## src/rtl/encoder_8b10b.sv

```systemverilog
// encoder_8b10b: 8b/10b line encoder (IEEE 802.3 / JESD204B conventions).
// Input byte is HGFEDCBA. The output symbol is abcdeifghj, with bit 9 = a,
// which is transmitted first. Running disparity is tracked across symbols.
// There is a one-deep output register with a ready/valid handshake on both
// sides, so the encoder can sustain one symbol per clock.
// Optional feature macro: ENCODER_8B10B_K_CHECK_EN
//   When it is defined, an unsupported K byte raises k_err and is sent as K.28.5.
//   When it is undefined, k_err is tied low and an unsupported K byte is sent
//   as its D.x.y equivalent.
module encoder_8b10b (
    input  logic       clk,
    input  logic       rst,
    input  logic       in_valid,
    output logic       in_ready,
    input  logic [7:0] in_data,
    input  logic       in_k,
    output logic       out_valid,
    input  logic       out_ready,
    output logic [9:0] out_symbol,
    output logic       out_rd,
    output logic       k_err
);

    // 5b/6b code (abcdei) for the RD- column. The RD+ column is the bitwise
    // complement for every unbalanced code and for D.7.
    function automatic logic [5:0] enc6_rdm(input logic [4:0] x);
        logic [5:0] c;
        c = 6'b000000;
        case (x)
            5'd0:  c = 6'b100111;
            5'd1:  c = 6'b011101;
            5'd2:  c = 6'b101101;
            5'd3:  c = 6'b110001;
            5'd4:  c = 6'b110101;
            5'd5:  c = 6'b101001;
            5'd6:  c = 6'b011001;
            5'd7:  c = 6'b111000;
            5'd8:  c = 6'b111001;
            5'd9:  c = 6'b100101;
            5'd10: c = 6'b010101;
            5'd11: c = 6'b110100;
            5'd12: c = 6'b001101;
            5'd13: c = 6'b101100;
            5'd14: c = 6'b011100;
            5'd15: c = 6'b010111;
            5'd16: c = 6'b011011;
            5'd17: c = 6'b100011;
            5'd18: c = 6'b010011;
            5'd19: c = 6'b110010;
            5'd20: c = 6'b001011;
            5'd21: c = 6'b101010;
            5'd22: c = 6'b011010;
            5'd23: c = 6'b111010;
            5'd24: c = 6'b110011;
            5'd25: c = 6'b100110;
            5'd26: c = 6'b010110;
            5'd27: c = 6'b110110;
            5'd28: c = 6'b001110;
            5'd29: c = 6'b101110;
            5'd30: c = 6'b011110;
            5'd31: c = 6'b101011;
        endcase
        return c;
    endfunction

    // 3b/4b data code (fghj) for intermediate RD-. y = 7 gives the primary P7
    // code; the alternate A7 code is selected separately.
    function automatic logic [3:0] enc4_d_rdm(input logic [2:0] y);
        logic [3:0] c;
        c = 4'b0000;
        case (y)
            3'd0: c = 4'b1011;
            3'd1: c = 4'b1001;
            3'd2: c = 4'b0101;
            3'd3: c = 4'b1100;
            3'd4: c = 4'b1101;
            3'd5: c = 4'b1010;
            3'd6: c = 4'b0110;
            3'd7: c = 4'b1110;
        endcase
        return c;
    endfunction

    // 3b/4b control code (fghj) for intermediate RD-. Every entry is
    // complemented when the intermediate RD is RD+.
    function automatic logic [3:0] enc4_k_rdm(input logic [2:0] y);
        logic [3:0] c;
        c = 4'b0000;
        case (y)
            3'd0: c = 4'b1011;
            3'd1: c = 4'b0110;
            3'd2: c = 4'b1010;
            3'd3: c = 4'b1100;
            3'd4: c = 4'b1101;
            3'd5: c = 4'b0101;
            3'd6: c = 4'b1001;
            3'd7: c = 4'b0111;
        endcase
        return c;
    endfunction

    function automatic logic balanced6(input logic [5:0] c);
        return ($countones(c) == 3);
    endfunction

    function automatic logic balanced4(input logic [3:0] c);
        return ($countones(c) == 2);
    endfunction

    // Supported K set: K.28.0-7, K.23.7, K.27.7, K.29.7 and K.30.7.
    function automatic logic k_supported(input logic [7:0] b);
        return (b[4:0] == 5'd28) || (b == 8'hF7) || (b == 8'hFB) ||
               (b == 8'hFD) || (b == 8'hFE);
    endfunction

    logic       rd_q;
    logic       out_valid_q;
    logic [9:0] out_symbol_q;

    logic       accept;
    logic [7:0] enc_byte;
    logic       enc_k;
    logic       kerr_d;
    logic [4:0] x;
    logic [2:0] y;
    logic [5:0] base6;
    logic [5:0] code6;
    logic       rd_mid;
    logic       use_a7;
    logic [3:0] base4;
    logic       comp4;
    logic [3:0] code4;
    logic       rd_d;
    logic [9:0] symbol_d;

    assign in_ready   = !out_valid_q || out_ready;
    assign accept     = in_valid && in_ready;
    assign out_valid  = out_valid_q;
    assign out_symbol = out_symbol_q;
    assign out_rd     = rd_q;

    // Choose the character that is actually encoded, applying the policy for unsupported K codes.
    always_comb begin
        enc_byte = in_data;
        enc_k    = in_k;
        kerr_d   = 1'b0;
`ifdef ENCODER_8B10B_K_CHECK_EN
        if (in_k && !k_supported(in_data)) begin
            enc_byte = 8'hBC;
            kerr_d   = 1'b1;
        end
`else
        enc_k    = in_k && k_supported(in_data);
`endif
    end

    // 5b/6b sub-block: encode EDCBA against the current RD and derive the intermediate RD.
    always_comb begin
        x = enc_byte[4:0];
        // K.28 has its own 6b code; K.23/27/29/30 share the D.x 6b codes.
        base6 = (enc_k && (x == 5'd28)) ? 6'b001111 : enc6_rdm(x);
        if (rd_q && (!balanced6(base6) || (x == 5'd7)))
            code6 = ~base6;
        else
            code6 = base6;
        rd_mid = balanced6(code6) ? rd_q : !rd_q;
    end

    // 3b/4b sub-block: encode HGF against the intermediate RD and derive the final RD.
    always_comb begin
        y = enc_byte[7:5];
        // A7 avoids a run of five equal bits across the 6b/4b boundary.
        use_a7 = (y == 3'd7) &&
                 ((!rd_mid && ((x == 5'd17) || (x == 5'd18) || (x == 5'd20))) ||
                  ( rd_mid && ((x == 5'd11) || (x == 5'd13) || (x == 5'd14))));
        if (enc_k) begin
            base4 = enc4_k_rdm(y);
            comp4 = rd_mid;
        end else if (use_a7) begin
            base4 = 4'b0111;
            comp4 = rd_mid;
        end else begin
            base4 = enc4_d_rdm(y);
            // D.x.3 is balanced but still has distinct codes for each RD.
            comp4 = rd_mid && (!balanced4(base4) || (y == 3'd3));
        end
        code4    = comp4 ? ~base4 : base4;
        rd_d     = balanced4(code4) ? rd_mid : !rd_mid;
        symbol_d = {code6, code4};
    end

    // Output register and running disparity: load on accept, clear valid on drain.
    always_ff @(posedge clk) begin
        if (rst) begin
            out_valid_q  <= 1'b0;
            out_symbol_q <= 10'h000;
            rd_q         <= 1'b0;
        end else if (accept) begin
            out_valid_q  <= 1'b1;
            out_symbol_q <= symbol_d;
            rd_q         <= rd_d;
        end else if (out_ready) begin
            out_valid_q  <= 1'b0;
        end
    end

`ifdef ENCODER_8B10B_K_CHECK_EN
    logic k_err_q;

    // Error flag travels with the symbol it belongs to.
    always_ff @(posedge clk) begin
        if (rst)
            k_err_q <= 1'b0;
        else if (accept)
            k_err_q <= kerr_d;
    end

    assign k_err = k_err_q;
`else
    assign k_err = 1'b0;

    logic unused_kerr;
    assign unused_kerr = kerr_d;
`endif

endmodule

```

## config.mk

```make
export PLATFORM = ihp-sg13g2
export DESIGN_NAME = encoder_8b10b
export DESIGN_NICKNAME = d
export VERILOG_FILES = /design/src/rtl/encoder_8b10b.sv
export SDC_FILE = /design/constraint.sdc
export NUM_CORES = 1
export LEC_CHECK = 0
export BUFFER_PORTS_ARGS = -buffer_cell sg13g2_buf_1
export CORE_AREA = 24 24 89 92
export DETAILED_ROUTE_END_ITERATION = 12
export DIE_AREA = 0 0 113 116
export GPL_ROUTABILITY_DRIVEN = 0
export PLACE_DENSITY = 0.82
export RECOVER_POWER = 50
export SLEW_MARGIN = 20
export SYNTH_ARGS = -nofsm -noshare
export SYNTH_HDL_FRONTEND = slang
export SYNTH_SLANG_ARGS = --single-unit
```

## constraint.sdc

```tcl
create_clock -name clk -period 2.9 [get_ports clk]
set_input_delay 0.435 -clock clk [delete_from_list [all_inputs] [get_ports clk]]
set_output_delay 0.435 -clock clk [all_outputs]
set_load 0.005 [all_outputs]
```

# After elaboration in Yosys (flattened, before gate mapping)
# Memories as Yosys holds them, arrays and structs flattened.
# Index checks and enable logic that the tools add are counted.
[totals] reg_bits=12 romBits=256 output_inout_bits=14 elab_cells=81 n_memories=3
[op_classes] addsub=16 eq_ne=18 n_mux=13 bitwise=2 n_reduce_logical=26
[memory_table] name="(name not given)" words=32 word_bits=6 rd=1 rd_ports_with_merged_regs=0 write_ports=0 line_no="29" source="case (x)"
[memory_table] name="(name not given)" words=8 word_bits=4 rd=1 rd_ports_with_merged_regs=0 write_ports=0 line_no="89" source="case (y)"
[memory_table] name="(name not given)" words=8 word_bits=4 rd=1 rd_ports_with_merged_regs=0 write_ports=0 line_no="71" source="case (y)"
[op_table] cell="8-bit == test (second input constant)" n=4
[op_table] cell="1-bit by 1-bit adder with 2-bit output" n=10
[op_table] cell="5-bit == test (second input constant)" n=4
[op_table] cell="4-bit two-way mux" n=5
[op_table] cell="5-bit by 4-bit == test with 1-bit output (second input constant)" n=3
[op_table] cell="2-bit by 2-bit adder with 3-bit output" n=4
[op_table] cell="1-bit logical OR" n=12
[op_table] cell="6-bit two-way mux" n=2
[op_table] cell="3-bit by 2-bit == test with 1-bit output (second input constant)" n=3
[op_table] cell="3-bit by 2-bit adder with 4-bit output" n=2
[op_table] cell="4-bit by 2-bit == test with 1-bit output (second input constant)" n=2
[op_table] cell="1-bit logical AND" n=8
[op_table] cell="1-bit two-way mux" n=6
[op_table] cell="6-bit NOT" n=1
[op_table] cell="5-bit by 3-bit == test with 1-bit output (second input constant)" n=1
[op_table] cell="1-bit zero test" n=5
[op_table] cell="4-bit NOT" n=1
[op_table] cell="3-bit == test (second input constant)" n=1
[op_table] cell="2-bit nonzero test" n=1

# Logic depth before layout (Yosys ltp)
# Gate-level depths: netlist of the first run.
[logic_depth] ltp_word=40 depth_mapped=9 depth_no_buf=7

# Worst setup path before layout of the first run
# OpenSTA, ideal clock, no wires.
[synth_path] kind="input to register" startpoint="in in_data[3]" endpoint="reg out_symbol_q[1] (netlist: out_symbol[1])" setup_ns=0.119 arrival_time_ns=1.385 required_ns=2.781 path_slack_ns=1.396 cell_stages=9 cell_sequence="buf_16 -> buf_16 -> o21ai_1 -> a21oi_1 -> nand2b_1 -> o21ai_1 -> a22oi_1 -> or4_1 -> nand3_1"
[synth_between] elab_chain_len=29 word_cells_on_any_way=54 cone_classes="10 x add/sub; 14 x eq/ne; 8 x mux; 2 x bitwise; 19 x reduce/logical; 1 x memory"
[synth_rtl] item="start, declared" line_no="15" source="input logic [7:0] in_data,"
[synth_rtl] item="8-bit == test or 5-bit == test (tied branches)" line_no="112, 161"
[synth_rtl] item="1-bit logical OR (3 in a row)" line_no="112" source="return (b[4:0] == 5'd28) || (b == 8'hF7) || (b == 8'hFB) ||"
[synth_rtl] item="1-bit logical OR" line_no="113" source="(b == 8'hFD) || (b == 8'hFE);"
[synth_rtl] item="1-bit logical AND" line_no="153" source="enc_k = in_k && k_supported(in_data);"
[synth_rtl] item="1-bit logical AND" line_no="161" source="base6 = (enc_k && (x == 5'd28)) ? 6'b001111 : enc6_rdm(x);"
[synth_rtl] item="6-bit two-way mux" line_no="161"
[synth_rtl] item="1-bit by 1-bit adder with 2-bit output (not written as such)" line_no="103" source="return ($countones(c) == 3);"
[synth_rtl] item="2-bit by 2-bit adder with 3-bit output (not written as such)" line_no="103"
[synth_rtl] item="(+11 left out)"
[synth_rtl] item="1-bit zero test" line_no="174" source="((!rd_mid && ((x == 5'd17) || (x == 5'd18) || (x == 5'd20))) ||"
[synth_rtl] item="1-bit logical AND" line_no="174"
[synth_rtl] item="1-bit logical OR" line_no="174"
[synth_rtl] item="1-bit logical AND" line_no="173" source="use_a7 = (y == 3'd7) &&"
[synth_rtl] item="4-bit two-way mux" line_no="179" source="end else if (use_a7) begin"
[synth_rtl] item="4-bit two-way mux" line_no="176" source="if (enc_k) begin"
[synth_rtl] item="4-bit NOT" line_no="187" source="code4 = comp4 ? ~base4 : base4;"
[synth_rtl] item="4-bit two-way mux (*)" line_no="187"
[synth_rtl] item="end signal, assigned" line_no="200" source="out_symbol_q <= symbol_d;"
[synth_rtl] item="end, declared" line_no="118" source="logic [9:0] out_symbol_q;"
# Every way passes the cells marked *; elsewhere a longest branch is shown, timed or not.
# A chain may end at the register's enable or synchronous reset.

# Final worst setup path of the first run
[layout_path] startpoint="in in_data[1]" endpoint="reg out_symbol_q[1] (netlist: out_symbol[1])"
# The elaborated chain is that of the path after synthesis.

==> impl_metrics.csv, run 1 <==
group,metric,value,unit
timing,final_slew_viol_count,0,
die,floorplan.rows,17,
setup_path,timing.critical_path.mode_cell,"buf_1",
detailed_routing,drt-total-wl,4531,microns
detailed_routing,routed_wire_length_per_instance,18.96,microns
setup_path,timing.critical_path.buf_inv,3,
cts,htree_num_levels,1,
cts,cts-root-buf,"buf_2",
timing,final.period_utilization,0.6334,
synthesis,dominantRegCellSynth,"dfrbpq_1",
outcome,status,"finished, final reports clean",
cells_and_area,flow.area_growth_from_synthesis,7.646,%
power_and_ir_drop,power_leakage,101.8,nW
synthesis,synth.avg_cell_area,12.22,sq um
cells_and_area,design.final.nets,254,
detailed_routing,drt.antenna.violating_nets,0,
global_routing,grt_start_max_net_pins,9,
timing,worst_clock_skew,0.001669,ns
timing,max-slew-margin-rel,0.8853,
setup_path,critPathTopFamily,"simple AND/OR/NAND/NOR gates",
setup_path,critical-path-max-stage-delay,0.24,ns
cells_and_area,post_route_cells_drive_above_1_share,0.02510,
global_routing,grt_pass1_vias,1417,
die,die_area,13110,sq um
placed_design,place.port_buffers,25,
timing,tightestPinTransition,0.2876,ns
detailed_routing,via_count,1410,
min_path,min_path_type,"flop to flop",
placed_design,post-dp-hpwl,3795,microns
setup_path,slowest_library_cell_on_the_worst_path,"o21ai_1",
cts,ctsLongestPathBuffers,2,
timing,setup_repair_after_global_routing_missed_its_margin,"no",
cts,count_of_hold_buffers_inserted_by_post_cts_repair,0,
synthesis,cell_variety_after_synth,35,
die,initial_core_util,0.5813,
setup_path,setup.worst_path.end_class,"flop",
setup_path,cp_cell_sequence,"buf_1, buf_1, buf_1, or2_1, a21oi_1, or3_1, o21ai_1, a22oi_1, or4_1, nand3_1",
detailed_routing,drtPass1Iterations,4,
timing,final_period_minus_worst_setup_slack,1.837,ns
die,die_width,113,microns
synthesis,synth.yosys.warnings,1,
die,floorplan.core_area,4164,sq um
die,num_tap_cells,0,
setup_path,worst_setup_path_start_kind,"input port",
job,max_cap_violations,0,
cts,cts_tree,"done",
global_routing,number_of_antenna_violations_at_the_first_check_in_global_routing,0,
cells_and_area,insertedDiodeCount,0,
power_and_ir_drop,fin_total_pwr,406.6,uW
cts,path_clk_slew,0.06,ns
power_and_ir_drop,cellPowerDensity,156.1,nW/um^2
detailed_routing,first_iter_violations,112,
timing,fanout_violations,0,
setup_path,cp_data_arrival_time,1.89,ns
global_routing,globalRouteOverflowTotal,0,
cells_and_area,final_util,0.6257,
timing,timing.setup.tns,0,ns
timing,finalSetupViolCount,0,
synthesis,synth_seq_area_share,0.2429,
timing,max_fclk,0.5444,GHz
timing,final_hold_viol_count,0,
die,ioPinCount,27,
global_routing,grt_usage,0.04944,
cts,cts.sink_count,12,
detailed_routing,dr_wl_metal3,2104,microns
cts,clkLatencyLatePin,0.16,ns
synthesis,synth_seq_cells,12,
die,floorplan.die.height,116,microns
global_routing,wire_length_of_the_first_global_routing_pass,7682,microns
setup_path,timing_worst_setup_path_type,"input port to flop",
setup_path,worst-path-max-fanout,7,
cts,cts_buffer_count,3,
cts,cts_repair_resize_count,0,
setup_path,critPathRequiredTime,2.95,ns
timing,holdWs,0.2904,ns
detailed_routing,number_of_design_rule_violations_left_after_detail_routing,0,
detailed_routing,metal4RoutedLength,152,microns
power_and_ir_drop,ir_worst_vdd,1009,uV
synthesis,syn-cell-area,2420,sq um
synthesis,synth_cells,198,
detailed_routing,vias_per_cell,5.900,
detailed_routing,drt-metal2-wl,2274,microns
cts,post_cts.repair.setup_buffers,0,
==> cells by family (layout without fill, tap and decap cells) <==
family,count (synthesis),after routing,share of synthesized area
compound gates,50,50,0.2069
flops,12,12,0.2429
xor+xnor,8,8,0.04798
buf+inv,24,54,0.1132
other cells,2,13,0.005997
mux,2,2,0.01499
simple gates,100,100,0.3681
==> routing by layer <==
metal   vias to the layer above  share of wire  GRT usage
Metal5                        -              0          0
Metal4                        0          0.034   0.002110
Metal3                       26           0.46    0.07867
Metal2                      619           0.50     0.1210
Metal1                      765              -          -
==> per-stage QoR <==
stage / cells / cell area [sq um] / setup WS [ns]
2_1_floorplan: 209 / 2500 / 1.396
3_3_place_gp: 236 / 2578 / 0.9835
3_5_place_dp: 236 / 2578 / 0.9292
4_1_cts: 239 / 2605 / 1.105
5_1_grt: 239 / 2605 / 0.9281
6_report: 239 / 2605 / 1.063
==> sequential cells by signal, indices dropped and copies added, names as in the netlist <==
signal and flops:
out_rd 1, out_symbol 10, out_valid 1
==> worst min-delay path, stage by stage (launching register included) <==
cell and delay [ns]:
dfrbpq_1 0.19, nand2_1 0.04, o21ai_1 0.04
==> synth_stat cells, drive strengths merged, types with 3 or more instances <==
cell type | n | area share
a21o | 3 | 0.016
a21oi | 16 | 0.062
a221oi | 5 | 0.030
and2 | 5 | 0.019
and3 | 3 | 0.016
buf | 14 | 0.091
dfrbpq | 12 | 0.24
inv | 10 | 0.022
nand2 | 22 | 0.066
nand2b | 4 | 0.015
nand3 | 7 | 0.026
nand4 | 3 | 0.013
nor2 | 22 | 0.066
nor2b | 4 | 0.015
nor3 | 17 | 0.067
nor4 | 4 | 0.022
o21ai | 24 | 0.090
or2 | 4 | 0.015
xnor2 | 5 | 0.030
xor2 | 3 | 0.018
==> cells in the final DEF (no fill, tap or decap), drive strengths merged <==
master	Yosys	routed
a21oi	16	16
a22oi	2	2
or2	4	4
nor3	17	17
nand3b	1	1
inv	10	10
and2	5	5
o21ai	24	24
a21o	3	3
nor2	22	22
tielo	1	1
buf	14	44
nand4	3	3
or4	1	1
xor2	3	3
mux2	2	2
nand3	7	7
tiehi	1	12
and4	1	1
a221oi	5	5
nand2b	4	4
nand2	22	22
and3	3	3
nor2b	4	4
nor4	4	4
or3	2	2
xnor2	5	5
dfrbpq	12	12
==> path summary, 6_finish.rpt <==
| check | from | end | slack [ns] | cells past startpoint |
|---|---|---|---|---|
| setup / recovery | in_data[1] | out_symbol[1]$_SDFFE_PP0P_ | 1.06 | 10 |
| hold / removal | out_symbol[3]$_SDFFE_PP0P_ | out_symbol[3]$_SDFFE_PP0P_ | 0.29 | 2 |
| setup reg to reg | out_rd$_SDFFE_PP0P_ | out_symbol[1]$_SDFFE_PP0P_ | 1.75 | 6 |
| hold reg to reg | out_symbol[3]$_SDFFE_PP0P_ | out_symbol[3]$_SDFFE_PP0P_ | 0.29 | 2 |
==> area by class of cell <==
| class | count | area, sq um |
|---|---|---|
| Fill cell | 259 | 1559 |
| Timing Repair Buffer | 41 | 297.6 |
| Sequential cell | 12 | 587.9 |
| Inverter | 10 | 54.43 |
| Multi-Input combinational cell | 160 | 1544 |
| Clock buffer | 3 | 27.22 |
| Tie cell | 13 | 94.35 |
==> power by group <==
group | total (mW) | switching [mW] | internal (mW)
logic | 0.111 | 0.0677 | 0.0435
clock network | 0.0505 | 0.0298 | 0.0206
registers | 0.245 | 0.00448 | 0.240
No activity file was read; power rests on OpenSTA's default activity.
==> inputs of run 2 (changes only) <==
Settings changed: ABC_AREA set to 1, CORE_AREA 24 24 89 92 to 24 24 91 94, DIE_AREA 0 0 113 116 to 0 0 115 118, PLACE_DENSITY 0.82 to 0.76.
Clock period 2.9 ns to 1.6 ns, I/O delays scaled along.
==> impl_metrics.csv, run 2 <==
group,metric,value,unit
outcome,status,"finished, final reports clean",
synthesis,synth_largest_area_cell,"dfrbpq_1",
synthesis,synth_top_cell_area_share,0.2664,
cts,count_of_hold_buffers_inserted_by_post_cts_repair,0,
synthesis,synth_seq_cells,12,
setup_path,critPathRequiredTime,1.66,ns
cells_and_area,final_util,0.6750,
setup_path,timing.critical_path.mode_cell,"nand2_1",
setup_path,worst-path-max-fanout,5,
setup_path,critPathTopFamily,"simple AND/OR/NAND/NOR gates",
timing,final_hold_viol_count,0,
die,ioPinCount,27,
cells_and_area,design.final.nets,289,
timing,max_fclk,0.6322,GHz
synthesis,synth.avg_cell_area,11.37,sq um
synthesis,synth.yosys.warnings,1,
setup_path,setup.worst_path.end_class,"flop",
cts,path_clk_slew,0.06,ns
detailed_routing,drtPass1Iterations,4,
detailed_routing,routed_wire_length_per_instance,15.82,microns
power_and_ir_drop,net-switching-power,229.7,uW
setup_path,slowest_library_cell_on_the_worst_path,"buf_2",
timing,timing.setup.tns,0,ns
global_routing,number_of_antenna_violations_at_the_first_check_in_global_routing,0,
cts,cts-root-buf,"buf_2",
cells_and_area,post_route_cells_drive_above_1_share,0.1898,
timing,final.period_utilization,0.9886,
die,initial_core_util,0.5146,
synthesis,synthMostInstantiatedCell,"nand2_1",
timing,final_slew_viol_count,0,
cts,ctsLongestPathBuffers,2,
placed_design,dpl_cell_area,2685,sq um
power_and_ir_drop,share_of_total_power_consumed_by_net_switching,0.2698,
cts,cts.sink_count,12,
power_and_ir_drop,sequentialPowerShare,0.532,
die,floorplan.rows,17,
synthesis,cell_variety_after_synth,25,
global_routing,grt_start_max_net_pins,9,
timing,finalSetupViolCount,0,
setup_path,timing_worst_setup_path_type,"input port to flop",
synthesis,synth_commonest_cells,"nand2_1, a21oi_1, inv_1",
cells_and_area,largest_register_ffs,10,
job,max_cap_violations,0,
die,die_width,115,microns
global_routing,wire_length_of_the_first_global_routing_pass,7336,microns
cells_and_area,final_cell_count_no_fill,274,
synthesis,synth_cells,194,
setup_path,cp_data_arrival_time,1.64,ns
power_and_ir_drop,pwr-share-comb,0.359,
setup_path,worst_setup_path_start_kind,"input port",
power_and_ir_drop,power_leakage,97.50,nW
synthesis,synth_seq_area_share,0.2664,
die,die_area,13570,sq um
timing,tightestPinTransition,0.1494,ns
detailed_routing,drt.antenna.violating_nets,0,
die,floorplan.die.height,118,microns
synthesis,dominantRegCellSynth,"dfrbpq_1",
setup_path,critical-path-max-stage-delay,0.11,ns
placed_design,placed_cells_incl_taps,266,
global_routing,globalRouteOverflowTotal,0,
setup_path,cp_cell_sequence,"buf_2, buf_2, nand2_1, buf_1, nand3_1, nand2_1, nand2_1, nand2_1, nand2b_2, nand2_1, nand2b_1, nand3_1, nand2_2, nand2_2, nand3_1, nand2_1, nand2_2, nand3_1, nand2_1, nor2b_2, nor2b_2",
detailed_routing,number_of_design_rule_violations_left_after_detail_routing,0,
power_and_ir_drop,internal_power,621.4,uW
global_routing,grt_usage,0.04568,
cells_and_area,final_common_cell,"buf_1",
timing,final_period_minus_worst_setup_slack,1.582,ns
power_and_ir_drop,clkPwrFrac,0.109,
setup_path,timing.critical_path.buf_inv,3,
timing,setup_repair_after_global_routing_missed_its_margin,"yes",
detailed_routing,vias_per_cell,4.982,
cells_and_area,fillCellCount,260,
die,num_tap_cells,0,
cells_and_area,flow.area_growth_from_synthesis,31.17,%
cts,cts_buffer_count,3,
placed_design,post-dp-hpwl,3664,microns
cts,clkLatencyLatePin,0.16,ns
placed_design,place.port_buffers,25,
cells_and_area,final_cell_area,2894,sq um
detailed_routing,via_count,1365,
cells_and_area,layout_common_cells,"buf_1, nand2_1, nand2_2",
cts,cts_tree,"done",
detailed_routing,drt-total-wl,4336,microns
global_routing,grt_pass1_vias,1384,
timing,max-slew-margin-rel,0.9404,
timing,worst_clock_skew,0.0007508,ns
cells_and_area,insertedDiodeCount,0,
timing,holdWs,0.2239,ns
power_and_ir_drop,ir_worst_vdd,1110,uV
die,floorplan.core_area,4287,sq um
cts,htree_num_levels,1,
synthesis,ys_top_cells_by_area,"dfrbpq_1, nand2_1, a21oi_1",
timing,fanout_violations,0,
power_and_ir_drop,cellPowerDensity,294.1,nW/um^2
min_path,min_path_type,"input port to flop",
synthesis,syn-cell-area,2206,sq um
detailed_routing,first_iter_violations,66,
## run 2: cell types whose count changed after synthesis, moves of 6 or more
cell | before | now
nor3_1 | 16 | 3
nand2_1 | 22 | 43
nand2_2 | 0 | 12
o21ai_1 | 24 | 18
nor2_1 | 22 | 13
nand3_1 | 7 | 18
inv_1 | 10 | 19
## run 2: power groups by stage
stage | Combinational (mW) | Clock [mW] | Sequential [mW]
global placement | 0.266 | 0 | 0.460
CTS | 0.286 | 0.0950 | 0.453
detailed placement | 0.271 | 0 | 0.460
finish | 0.306 | 0.0928 | 0.453
global route | 0.345 | 0.104 | 0.456
floorplan | 0.189 | 0 | 0.460
## run 2: layout make-up
type | instances | area [sq um] | share of cell area
clock buffers | 3 | 27.22 | 0.009404
flip-flops and latches | 12 | 587.9 | 0.2031
multi-input cells | 150 | 1441 | 0.4978
repair buffers | 73 | 604.2 | 0.2088
tie cells | 13 | 94.35 | 0.03260
inverters | 23 | 139.7 | 0.04828
## run 2: path summary, 6_finish.rpt
path | to | slack (ns) | depth (start not counted) | from
worst max-delay path | out_symbol[0]$_SDFFE_PP0P_ | 0.02 | 21 | in_data[3]
worst min register to register | out_symbol[3]$_SDFFE_PP0P_ | 0.34 | 2 | out_symbol[3]$_SDFFE_PP0P_
worst min-delay path | out_valid$_SDFFE_PP0P_ | 0.22 | 2 | rst
worst max register to register | out_symbol[0]$_SDFFE_PP0P_ | 0.65 | 9 | out_rd$_SDFFE_PP0P_
## run 2: metrics by stage
stage | worst slack [ns] | power (mW)
after floorplan | 0.02585 | 0.6484
after global placement | -0.1769 | 0.7261
after detailed placement | -0.2536 | 0.7311
after CTS | 0.002767 | 0.8341
after global routing | -0.1226 | 0.9048
final | 0.01825 | 0.8512
## run 2: logic make-up after synthesis
family,share of synthesized area
AOI/OAI and AO/OA,0.1579
and+or+nand+nor,0.3840
xor gates and xnor gates,0.07895
buffers and inverters,0.1061
other,0.006579
DFF,0.2664
## run 2: timing repair
item / in CTS / in global routing
setup endpoints to repair: 8 / 10
setup buffers: 2 / 3
gates resized for setup: 13 / 19
pin swaps: 4 / 16
## run 2: metal layers
| metal | vias up | global-route usage | wire [microns] |
|---|---|---|---|
| Metal1 | 772 | - | - |
| Metal5 | - | 0 | 0 |
| Metal2 | 569 | 0.1143 | 2360 |
| Metal4 | 0 | 0.001027 | 103 |
| Metal3 | 24 | 0.07149 | 1872 |
==> inputs of run 3 (changes only) <==
Settings changed: SETUP_SLACK_MARGIN set to 0.2.
==> impl_metrics.csv, run 3 (synthesized netlist as in run 2, its figures left out) <==
group,metric,value,unit
outcome,status,"finished, violations left",
outcome,failed_checks,"setup timing",
timing,tightestPinTransition,0.1910,ns
timing,worst_clock_skew,0.001187,ns
power_and_ir_drop,sequentialPowerShare,0.457,
die,floorplan.core_area,4287,sq um
detailed_routing,vias_per_cell,5.593,
die,floorplan.die.height,118,microns
timing,final_slew_viol_count,0,
cts,clkLatencyLatePin,0.17,ns
cells_and_area,fillCellCount,167,
cells_and_area,post_route_cells_drive_above_1_share,0.2839,
global_routing,number_of_antenna_violations_at_the_first_check_in_global_routing,0,
timing,setup_repair_after_global_routing_missed_its_margin,"yes",
setup_path,timing.critical_path.mode_cell,"nand2_2",
cts,cts_tree,"done",
cts,cts.sink_count,12,
setup_path,worst-path-max-fanout,4,
setup_path,setup.worst_path.end_class,"flop",
cells_and_area,flow.area_growth_from_synthesis,57.57,%
die,initial_core_util,0.5146,
setup_path,critPathRequiredTime,1.66,ns
timing,final.period_utilization,1.114,
cells_and_area,final_cell_count_no_fill,317,
cts,htree_num_levels,1,
cts,path_clk_slew,0.08,ns
setup_path,timing.critical_path.buf_inv,2,
job,max_cap_violations,0,
timing,finalSetupViolCount,11,
power_and_ir_drop,ir_worst_vdd,2080,uV
power_and_ir_drop,share_of_total_power_consumed_by_net_switching,0.3104,
detailed_routing,number_of_design_rule_violations_left_after_detail_routing,0,
cts,cts-root-buf,"buf_2",
detailed_routing,drt-total-wl,6927,microns
die,ioPinCount,27,
cells_and_area,final_common_cell,"buf_1",
global_routing,grt_start_max_net_pins,9,
detailed_routing,drtPass1Iterations,4,
detailed_routing,drt.antenna.violating_nets,0,
power_and_ir_drop,power_leakage,83.29,nW
timing,final_hold_viol_count,0,
cells_and_area,design.final.nets,332,
die,die_area,13570,sq um
timing,max-slew-margin-rel,0.9238,
cells_and_area,insertedDiodeCount,0,
global_routing,globalRouteOverflowTotal,0,
min_path,min_path_type,"input port to flop",
cells_and_area,layout_common_cells,"buf_1, nand2_2, buf_2",
timing,max_fclk,0.5611,GHz
power_and_ir_drop,pwr-share-comb,0.436,
setup_path,cp_data_arrival_time,1.84,ns
die,die_width,115,microns
setup_path,cp_cell_sequence,"buf_16, nor2_2, buf_1, nand2_2, nand2_2, nand2_2, nand2_2, nand2_2, nand2_2, nand2_2, nand3_1, nand2_1, nand2b_1, nand3_1, nand3_1, nand3_1, nand2_1, nand2_2, nand2_2, nand2_2, nor2b_2, nor2b_2",
global_routing,grt_usage,0.06634,
placed_design,post-dp-hpwl,3872,microns
detailed_routing,routed_wire_length_per_instance,21.85,microns
timing,layout_setup_ws,-0.1822,ns
power_and_ir_drop,cellPowerDensity,284.2,nW/um^2
cells_and_area,largest_register_ffs,10,
detailed_routing,first_iter_violations,273,
die,floorplan.rows,17,
timing,holdWs,0.2293,ns
setup_path,critPathTopFamily,"simple AND/OR/NAND/NOR gates",
placed_design,dpl_cell_area,2732,sq um
power_and_ir_drop,internal_power,681.2,uW
die,num_tap_cells,0,
power_and_ir_drop,fin_total_pwr,988.0,uW
timing,final_period_minus_worst_setup_slack,1.782,ns
cts,ctsLongestPathBuffers,2,
timing,fanout_violations,0,
cells_and_area,final_cell_area,3476,sq um
global_routing,grt_pass1_vias,1735,
global_routing,wire_length_of_the_first_global_routing_pass,10220,microns
placed_design,place.port_buffers,25,
setup_path,worst_setup_path_start_kind,"input port",
cells_and_area,final_util,0.8108,
placed_design,placed_cells_incl_taps,267,
setup_path,timing_worst_setup_path_type,"input port to flop",
cts,cts_buffer_count,3,
cts,count_of_hold_buffers_inserted_by_post_cts_repair,0,
power_and_ir_drop,net-switching-power,306.7,uW
power_and_ir_drop,clkPwrFrac,0.107,
setup_path,slowest_library_cell_on_the_worst_path,"nand3_1",
detailed_routing,via_count,1773,
setup_path,critical-path-max-stage-delay,0.16,ns
run 3: final timing paths:
check	startpoint	end	slack [ns]	depth (start not counted)
worst min-delay path	rst	out_valid$_SDFFE_PP0P_	0.23	2
worst max-delay path	in_data[0]	out_symbol[0]$_SDFFE_PP0P_	-0.18	22
worst max register to register	out_rd$_SDFFE_PP0P_	out_symbol[0]$_SDFFE_PP0P_	0.54	9
worst min register to register	out_symbol[6]$_SDFFE_PP0P_	out_symbol[6]$_SDFFE_PP0P_	0.34	2
run 3: timing repair:
action | in CTS | in global routing
setup endpoints to repair | 11 | 11
gates cloned | 0 | 0
pin swaps | 25 | 10
gates resized for setup | 54 | 17
setup buffers | 33 | 14
run 3: layout make-up:
type,instances,area (sq um),share of cell area
Multi-Input combinational cell,150,1497,0.4306
Timing Repair Buffer,116,1101,0.3168
Sequential cell,12,587.9,0.1691
Inverter,23,168.7,0.04854
Tie cell,13,94.35,0.02714
Clock buffer,3,27.22,0.007829
run 3: metrics by stage:
stage	setup TNS (ns)	setup slack [ns]
after floorplan	0	0.04891
after global placement	-1.651	-0.2023
after detailed placement	-2.122	-0.2501
after CTS	0	0.06315
after global routing	-1.977	-0.2825
final	-1.243	-0.1822
run 3: worst reg2reg max path: cells and delay by family (launching register included):
kind,cells,stage delay [ns]
simple gates,9,0.72
flops,1,0.24
run 3: power by group through the flow:
stage	logic [mW]	registers, mW	clock network, mW
floorplan	0.202	0.460	0
global placement	0.280	0.459	0
detailed placement	0.285	0.460	0
CTS	0.363	0.452	0.0998
global route	0.464	0.453	0.113
finish	0.431	0.452	0.105
run 3: routing by layer:
| metal | vias up | routed length, microns | GRT usage |
|---|---|---|---|
| Metal4 | 2 | 880 | 0.01574 |
| Metal5 | - | 1 | 0 |
| Metal2 | 787 | 3525 | 0.1691 |
| Metal3 | 117 | 2520 | 0.08991 |
| Metal1 | 867 | - | - |
